===== config.mk =====
export PLATFORM = ihp-sg13g2
export DESIGN_NAME = apb_arbiter
export DESIGN_NICKNAME = d
export VERILOG_FILES = /design/src/rtl/apb_arbiter.sv
export SDC_FILE = /design/constraint.sdc
export NUM_CORES = 1
export LEC_CHECK = 0
export BUFFER_PORTS_ARGS = -buffer_cell sg13g2_buf_1
export CAP_MARGIN = 20
export CORE_MARGIN = 24
export CORE_UTILIZATION = 53
export CTS_CLUSTER_SIZE = 5
export DETAILED_ROUTE_END_ITERATION = 6
export PLACE_DENSITY_LB_ADDON = 0.05
export SLEW_MARGIN = 40
export SYNTH_ARGS = -nofsm -noshare
export SYNTH_HDL_FRONTEND = slang
export SYNTH_SLANG_ARGS = --single-unit

===== constraint.sdc =====
create_clock -name clk -period 5.3 [get_ports clk]
set_input_delay 0.265 -clock clk [delete_from_list [all_inputs] [get_ports clk]]
set_output_delay 0.265 -clock clk [all_outputs]
set_load 0.02 [all_outputs]

===== src/rtl/apb_arbiter.sv =====
// -----------------------------------------------------------------------------
// apb_arbiter
//   Two-requester APB master. Commands posted on req_* are granted round-robin
//   and run through the APB SETUP/ACCESS sequence with wait-state support. An
//   ACCESS phase that never sees pready is aborted after TIMEOUT cycles. Every
//   accepted command gets exactly one single-cycle completion on rsp_valid.
//
// Ports
//   clk, rst              clock, asynchronous active-high reset
//   req_valid/write [1:0] per-requester command valid / direction (1 = write)
//   req_addr, req_wdata   packed per-requester fields, requester i at
//                         [i*W +: W]
//   req_ack [1:0]         one-cycle pulse: command of requester i accepted
//   rsp_valid [1:0]       one-cycle pulse: command of requester i completed
//   rsp_rdata, rsp_err    completion data / error, held between responses
//   busy                  high while a transfer is in SETUP or ACCESS
//   psel..pslverr         APB master port
// -----------------------------------------------------------------------------
module apb_arbiter #(
  parameter int ADDR_W  = 32,
  parameter int DATA_W  = 32,
  parameter int TIMEOUT = 16
) (
  input  logic                clk,
  input  logic                rst,
  input  logic [1:0]          req_valid,
  input  logic [1:0]          req_write,
  input  logic [2*ADDR_W-1:0] req_addr,
  input  logic [2*DATA_W-1:0] req_wdata,
  output logic [1:0]          req_ack,
  output logic [1:0]          rsp_valid,
  output logic [DATA_W-1:0]   rsp_rdata,
  output logic                rsp_err,
  output logic                busy,
  output logic                psel,
  output logic                penable,
  output logic                pwrite,
  output logic [ADDR_W-1:0]   paddr,
  output logic [DATA_W-1:0]   pwdata,
  input  logic [DATA_W-1:0]   prdata,
  input  logic                pready,
  input  logic                pslverr
);

  typedef enum logic [1:0] {
    IDLE,
    SETUP,
    ACCESS
  } state_t;

  // Wait counter only has to reach TIMEOUT-1; keep at least one bit so the
  // design still elaborates with the timeout disabled.
  localparam int CNT_W = (TIMEOUT < 1) ? 1 : $clog2(TIMEOUT + 1);
  localparam logic [CNT_W-1:0] LAST_WAIT = CNT_W'((TIMEOUT > 0) ? TIMEOUT - 1 : 0);

  state_t            state;
  logic              rr;        // favoured requester on a tie
  logic              owner;     // requester of the transfer in flight
  logic [CNT_W-1:0]  wait_cnt;

  logic              winner;
  logic [ADDR_W-1:0] win_addr;
  logic [DATA_W-1:0] win_wdata;
  logic              win_write;
  logic              timeout_hit;
  logic              done;

  // Arbitration: on a tie rr wins, otherwise the single valid requester.
  // With only bit 0 set, req_valid[1] is 0, which selects requester 0.
  always_comb begin
    winner    = (&req_valid) ? rr : req_valid[1];
    win_addr  = winner ? req_addr[ADDR_W +: ADDR_W]  : req_addr[0 +: ADDR_W];
    win_wdata = winner ? req_wdata[DATA_W +: DATA_W] : req_wdata[0 +: DATA_W];
    win_write = req_write[winner];
  end

  // A ready slave in the final allowed cycle completes normally, so the abort
  // only applies when pready is low.
  assign timeout_hit = (TIMEOUT != 0) && (wait_cnt == LAST_WAIT);
  assign done        = pready || timeout_hit;

  // NOTE: every register here updates with <= so all of them see the values
  // from before the edge; a blocking = would let later statements observe
  // half-updated state and break the registered-output timing.
  always_ff @(posedge clk or posedge rst) begin
    if (rst) begin
      state     <= IDLE;
      rr        <= 1'b0;
      owner     <= 1'b0;
      wait_cnt  <= '0;
      req_ack   <= '0;
      rsp_valid <= '0;
      rsp_rdata <= '0;
      rsp_err   <= 1'b0;
      busy      <= 1'b0;
      psel      <= 1'b0;
      penable   <= 1'b0;
      pwrite    <= 1'b0;
      paddr     <= '0;
      pwdata    <= '0;
    end else begin
      // Handshake outputs are single-cycle pulses.
      req_ack   <= '0;
      rsp_valid <= '0;

      unique case (state)
        IDLE: begin
          if (|req_valid) begin
            owner           <= winner;
            rr              <= ~winner;
            paddr           <= win_addr;
            pwrite          <= win_write;
            pwdata          <= win_write ? win_wdata : '0;
            psel            <= 1'b1;
            penable         <= 1'b0;
            busy            <= 1'b1;
            wait_cnt        <= '0;
            req_ack[winner] <= 1'b1;
            state           <= SETUP;
          end
        end

        SETUP: begin
          penable <= 1'b1;
          state   <= ACCESS;
        end

        ACCESS: begin
          if (done) begin
            psel             <= 1'b0;
            penable          <= 1'b0;
            busy             <= 1'b0;
            rsp_valid[owner] <= 1'b1;
            rsp_rdata        <= (pready && !pwrite) ? prdata : '0;
            rsp_err          <= pready ? pslverr : 1'b1;
            state            <= IDLE;
          end else begin
            wait_cnt <= wait_cnt + CNT_W'(1);
          end
        end

        default: state <= IDLE;
      endcase
    end
  end

endmodule


==> impl_metrics.py, run 1 <==
metrics = {
    "detailed_routing": {
        "drc": 0,
        "drtIter0Drc": 265,
        "routedWlPerCell_um": 26.8,
        "viasPerCell": 5.27,
        "drt_first_pass_iters": 4,
        "drt-total-wl_um": 26100,
        "num_vias": 5139,
        "drtAntennaViolNets": 0,
    },
    "floorplan": {
        "num_rows": 35,
        "start_util_pct": 55.5,
        "io_pins": 273,
        "tap_cells": 0,
        "core_area_um2": 18300,
        "die_x_um": 186,
        "dieArea_um2": 34700,
        "die_h_um": 186,
    },
    "place": {
        "hpwl_um": 21500,
        "dpl-instance-area_um2": 12000,
        "gp_congestion": 0.576,
        "placed_cells": 892,
        "io_buffers": 272,
    },
    "synthesis": {
        "avgSynthCellArea_um2": 17.0,
        "synth_warnings": 1,
        "synth_nets": 765,
        "yosysSeqAreaShare_pct": 54.5,
        "synth_cells": 597,
        "synth_cell_types": 28,
        "ys_ff_latch": 113,
        "synthesis.area_um2": 10200,
    },
    "global_routing": {
        "grt_max_degree": 17,
        "antenna_found_initial": 0,
        "grtUsageTotal_pct": 9.79,
        "grt_pass1_wl_um": 38100,
        "first_global_vias": 5426,
        "gr-total-overflow": 0,
    },
    "clock_tree": {
        "cts_buffers": 49,
        "cts_root_buf": "buf_4",
        "h-tree-depth": 5,
        "cts_tree": "built",
        "cts_resized": 0,
        "clock_latency_ps": 420,
        "clock_path_buffers": 3,
        "clkSinkCount": 113,
        "clkTransAtPathRegs_ps": 40,
    },
    "cells_and_area": {
        "nFillCells": 848,
        "fin_nets": 1130,
        "finalNonFillerCells": 975,
        "post-route-cell-area_um2": 13200,
        "drive_gt1_share_pct": 8.92,
        "syn_to_final_growth_pct": 30.2,
        "diodes": 0,
    },
    "sta": {
        "fin_setup_tns_ps": 0,
        "period_share_pct": 34.5,
        "max_freq_mhz": 547,
        "hold_violations": 0,
        "timing.slew.headroom_pct": 87.5,
        "finalClockSkew_ps": 6.31,
        "rsz0062_at_grt": "false",
        "drv_fanout": 1,
        "maxSlewViolCount": 0,
        "setup_viol": 0,
        "min_period_ps": 1830,
        "tightest_slew_ps": 314,
    },
    "critical_path": {
        "reg2reg_from": "state[1]",
        "crit_type": "reg -> reg",
        "worst_r2r_endpoint": "pwdata[24]",
        "reg2reg_depth": 10,
        "end_kind": "flop",
        "cp-start-kind": "flop",
        "worst_ep_required_time_ps": 5580,
        "arrival_ps": 2110,
        "crit_fanout": 8,
        "rrSetupSlack_ps": 3470,
    },
    "min_path": {
        "min_path_type": "in -> reg",
        "hold-path-cell-count": 3,
        "whs_endpoint": "rsp_rdata[20]",
        "hold_path.startpoint": "prdata[20]",
    },
    "run_status": {
        "violations": "max-fanout violations",
        "status": "finished with violations",
    },
    "power_and_ir_drop": {
        "irDropWorstVdd_v": 0.00321,
        "leakage_nw": 399,
        "power_density_nw_per_um2": 263,
    },
    "flow_run": {
        "maxCapViolCount": 0,
    },
}
-- state kept, by name (all words and copies together), names as in the netlist --
register / flops
owner: 1
paddr: 32
penable: 1
psel: 1
pwdata: 32
pwrite: 1
req_ack: 2
rr: 1
rsp_err: 1
rsp_rdata: 32
rsp_valid: 2
state: 2
wait_cnt: 5
-- timing repair --
| item | 4_1_cts | 5_1_grt |
|---|---|---|
| setup buffers | 0 | 0 |
| hold endpoints to repair | 5 | 14 |
| hold buffers | 5 | 14 |
-- routing by layer --
layer | part of all wire, % | GRT usage, % | vias to the layer above | wire length [µm]
Metal3 | 43 | 14.8 | 74 | 11100
Metal4 | 2.1 | 0 | 0 | 538
Metal5 | 0 | 0 | - | 0
Metal1 | - | - | 2767 | -
Metal2 | 55 | 25.6 | 2298 | 14500
-- cell usage in the layout (no fill, tap or decap), types with 2 or more instances in the layout --
cell type and count:
buf_4 33, nor2_1 4, o21ai_1 70, and2_1 3
buf_1 339, dfrbpq_1 113, nor2_2 2, nand2b_1 3
a21oi_1 3, nor2b_1 4, mux2_1 36, nand2_2 31
buf_8 16, nand2_1 168, dlygate4sd3_1 19, a21o_1 2
inv_1 53, nand3_1 64, a22oi_1 4
-- cells by family (layout without fill, tap and decap cells) --
kind of cell	after synthesis	in the layout	share of synthesized area, %
mux	36	36	6.43
compound gates	80	80	7.34
simple gates	285	285	23.2
flops	113	113	54.5
buf+inv	83	461	8.49
-- power by group --
part           total (W)  internal, W  switching (W)
Combinational   0.000975     0.000340       0.000635
Clock           0.000714     0.000455       0.000259
Sequential       0.00179      0.00166       0.000125
-- how the worst max path moves through the flow --
| stage | slack (ps) | startpoint | cells past startpoint | to |
|---|---|---|---|---|
| floorplan | 2890 | rst | 1 | owner |
| global placement | 3410 | req_valid[1] | 11 | pwdata[17] |
| detailed placement | 3320 | req_valid[1] | 11 | pwdata[17] |
| CTS | 3480 | state[1] | 10 | pwdata[24] |
| global route | 3300 | state[1] | 10 | pwdata[31] |
| finish | 3470 | state[1] | 10 | pwdata[24] |
-- critical path, cell delays in order (launching register included) --
cell and delay (ps):
dfrbpq_1 260, nor2_2 60, nand2b_1 120, buf_1 200
buf_1 180, buf_1 200, buf_1 190, buf_1 170
buf_1 190, nand2_1 90, o21ai_1 40
-- per-stage QoR --
step	total power, W	utilization (%)	setup WS (ps)	hold WS [ps]
4_1_cts	0.00349	71.0	3480	0.342
6_report	0.00348	72.3	3470	12.2
3_3_place_gp	0.00274	65.4	3410	267
3_5_place_dp	0.00277	65.4	3320	274
2_1_floorplan	0.00247	-	2890	241
5_1_grt	0.00366	72.3	3300	1.15
-- synthesized netlist by cell type --
library cell	number	area, µm²
buf_1	8	58.1
nand2b_2	1	14.5
and3_2	1	12.7
and3_1	1	12.7
a21o_1	2	25.4
buf_16	1	45.4
a21oi_2	1	14.5
o21ai_1	70	635
mux2_1	36	653
buf_8	12	283
inv_1	38	207
nor2b_1	4	36.3
dfrbpq_1	113	5540
nand3_1	64	581
nor3_1	1	9.07
inv_4	1	10.9
a21oi_1	3	27.2
and2_1	3	27.2
nor2_1	4	29.0
nand2b_1	3	27.2
nor3_2	1	16.3
nand2_2	31	337
nand2_1	168	1220
a22oi_1	4	43.4
buf_4	9	131
nor2_2	2	21.8
nand4_1	1	10.9
buf_2	14	127
-- cell type report --
| type | count | area (µm²) | share of cell area [%] |
|---|---|---|---|
| Clock buffer | 49 | 856 | 6.48 |
| Clock inverter | 15 | 81.6 | 0.618 |
| Inverter | 39 | 218 | 1.65 |
| Multi-Input combinational cell | 401 | 3750 | 28.4 |
| Sequential cell | 113 | 5540 | 41.9 |
| Timing Repair Buffer | 358 | 2770 | 21.0 |
(Power assumes the default switching activity.)
==> run 2, diff against run 1 <==
--- a/config.mk
+++ b/config.mk
@@ -5,10 +5,11 @@
 export SDC_FILE = /design/constraint.sdc
 export NUM_CORES = 1
 export LEC_CHECK = 0
+export ABC_AREA = 1
 export BUFFER_PORTS_ARGS = -buffer_cell sg13g2_buf_1
 export CAP_MARGIN = 20
 export CORE_MARGIN = 24
-export CORE_UTILIZATION = 53
+export CORE_UTILIZATION = 43
 export CTS_CLUSTER_SIZE = 5
 export DETAILED_ROUTE_END_ITERATION = 6
 export PLACE_DENSITY_LB_ADDON = 0.05
==> constraint.sdc (replaced) <==
create_clock -name clk -period 1.5 [get_ports clk]
set_input_delay 0.075 -clock clk [delete_from_list [all_inputs] [get_ports clk]]
set_output_delay 0.075 -clock clk [all_outputs]
set_load 0.02 [all_outputs]
==> run 2 against run 1 <==
The flow still finishes with violations (max-fanout violations). Largest power group unchanged. Area after synthesis down 7.2%. First-iteration DRC count up 37%. Sequential power rose to 3.5 times the previous value. Non-clock buffer count up 154. Critical path depth down 3. Hold slack worse by 5.9 ps. Synthesized cell count down 8.5%. Critical path type unchanged. Core utilization up 1.0 points.
==> impl_metrics.py, run 2 <==
metrics = {
    "critical_path": {
        "worst_r2r_endpoint": "paddr[14]",
        "reg2reg_from": "state[0]",
        "end_kind": "flop",
        "crit_type": "reg -> reg",
        "crit_end": "paddr[14]",
        "crit_fanout": 8,
        "rrSetupSlack_ps": 100,
        "reg2reg_depth": 7,
        "worst_ep_required_time_ps": 1740,
        "cp-start-kind": "flop",
        "arrival_ps": 1640,
        "crit_start": "state[0]",
    },
    "global_routing": {
        "antenna_found_initial": 0,
        "grt_max_degree": 17,
        "gr-total-overflow": 0,
        "grtUsageTotal_pct": 10.4,
        "first_global_vias": 6069,
        "grt_pass1_wl_um": 44900,
    },
    "floorplan": {
        "core_area_um2": 21200,
        "tap_cells": 0,
        "io_pins": 273,
        "dieArea_um2": 38400,
        "die_x_um": 196,
        "num_rows": 38,
        "start_util_pct": 44.4,
        "die_h_um": 196,
    },
    "synthesis": {
        "synth_warnings": 1,
        "yosysSeqAreaShare_pct": 58.8,
        "synth.top_cell.area_share_pct": 58.8,
        "yosysMostFrequentCell": "o21ai_1",
        "synth_nets": 714,
        "yosys.area.top_type": "dfrbpq_1",
        "synth.area.top_cells": "dfrbpq_1 59%, o21ai_1 13%, inv_1 4.3%",
        "synth_top_flop_cell": "dfrbpq_1",
        "avgSynthCellArea_um2": 17.3,
        "synth_cells": 546,
        "synthesis.area_um2": 9420,
        "synth_cell_types": 22,
        "synthTopCellsByCount": "132 x o21ai_1, 113 x dfrbpq_1, 74 x inv_1",
        "ys_ff_latch": 113,
    },
    "detailed_routing": {
        "drt-total-wl_um": 30300,
        "drtAntennaViolNets": 0,
        "drtIter0Drc": 362,
        "num_vias": 5868,
        "viasPerCell": 5.44,
        "drt_first_pass_iters": 4,
        "drc": 0,
        "routedWlPerCell_um": 28.0,
    },
    "sta": {
        "period_share_pct": 93.0,
        "tightest_slew_ps": 266,
        "rsz0062_at_grt": "false",
        "setup_viol": 0,
        "finalClockSkew_ps": 10.3,
        "drv_fanout": 1,
        "hold_violations": 0,
        "min_period_ps": 1400,
        "timing.slew.headroom_pct": 89.4,
        "max_freq_mhz": 717,
        "maxSlewViolCount": 0,
        "fin_setup_tns_ps": 0,
    },
    "power_and_ir_drop": {
        "leakage_nw": 511,
        "irDropWorstVdd_v": 0.0189,
        "power_density_nw_per_um2": 935,
        "total_power_w": 0.0145,
    },
    "cells_and_area": {
        "reg_top3": "paddr x32, pwdata x32, rsp_rdata x32",
        "final_common_cell": "buf_1",
        "nFillCells": 893,
        "most-common-layout-cells": "352 x buf_1, 155 x dlygate4sd3_1, 132 x o21ai_1",
        "syn_to_final_growth_pct": 65.1,
        "seq_area_um2": 5540,
        "fin_nets": 1234,
        "drive_gt1_share_pct": 6.02,
        "diodes": 0,
        "multi_input_area_um2": 2870,
    },
    "clock_tree": {
        "cts_buffers": 49,
        "clock_latency_ps": 360,
        "clock_path_buffers": 3,
        "h-tree-depth": 5,
        "cts_root_buf": "buf_8",
        "clkSinkCount": 113,
        "cts_tree": "built",
        "clkTransAtPathRegs_ps": 20,
    },
    "min_path": {
        "min_path_type": "in -> reg",
    },
    "place": {
        "hpwl_um": 20900,
        "io_buffers": 272,
        "gp_congestion": 0.610,
    },
    "flow_run": {
        "maxCapViolCount": 0,
    },
    "run_status": {
        "status": "finished with violations",
        "violations": "max-fanout violations",
    },
}
==> run 2: worst min path at each step <==
stage / startpoint / to / slack (ps) / depth (start not counted)
floorplan: prdata[0] / rsp_rdata[0] / 180 / 2
global placement: prdata[0] / rsp_rdata[0] / 250 / 3
detailed placement: prdata[18] / rsp_rdata[18] / 250 / 3
CTS: req_wdata[9] / pwdata[9] / 5 / 4
global route: req_wdata[42] / pwdata[10] / 4 / 3
finish: req_wdata[42] / pwdata[10] / 6 / 3
==> run 2: routing by layer <==
metal   vias to the layer above  routed length, µm  GRT usage (%)
Metal1                     2980                  -              -
Metal2                     2738              16000           26.3
Metal3                      150              13000           15.9
Metal4                        0               1210          0.548
Metal5                        -                  0              0
==> run 2: per-stage QoR <==
step	cells	worst slack [ps]	hold WS [ps]	util [%]	instance area [µm²]
floorplan	546	227	180	-	9420
global placement	856	266	247	53.7	11400
finish	1079	105	6.27	73.3	15600
CTS	1075	24.3	4.82	73.1	15500
global route	1079	1.80	4.43	73.3	15600
detailed placement	856	189	248	53.7	11400
==> run 2: repair_timing <==
item,4_1_cts,5_1_grt
gates resized for setup,0,1
setup buffers,0,4
hold buffers,155,0
setup endpoints to repair,0,14
endpoints found under the hold margin,94,0
==> run 2: where the power goes <==
group          total (W)  switching [W]  internal (W)
Clock            0.00439        0.00121       0.00318
Sequential       0.00629       0.000424       0.00587
Combinational    0.00386        0.00236       0.00149
Total             0.0145        0.00399        0.0105
==> run 2: area by class of cell <==
class                   count  area share, %
inverters                  78           2.79
repair buffers            512           33.0
flip-flops and latches    113           35.6
clock buffers              49           9.67
multi-input cells         312           18.4
clock inverters            15          0.525
==> run 2: worst max-delay path, cell delays in order, from the launching register on <==
cell	delay, ps
dfrbpq_1	180
nor2_1	90
nand2_2	130
buf_1	160
buf_1	170
a22oi_1	120
o21ai_1	60
dlygate4sd3_1	380
==> run 2: cell families (layout without fill, tap and decap cells) <==
group	after synthesis	after routing	synth area share [%]
buffers and inverters	121	654	10.8
AOI/OAI and AO/OA	170	170	17.1
and+or+nand+nor	142	142	13.4
DFF	113	113	58.8
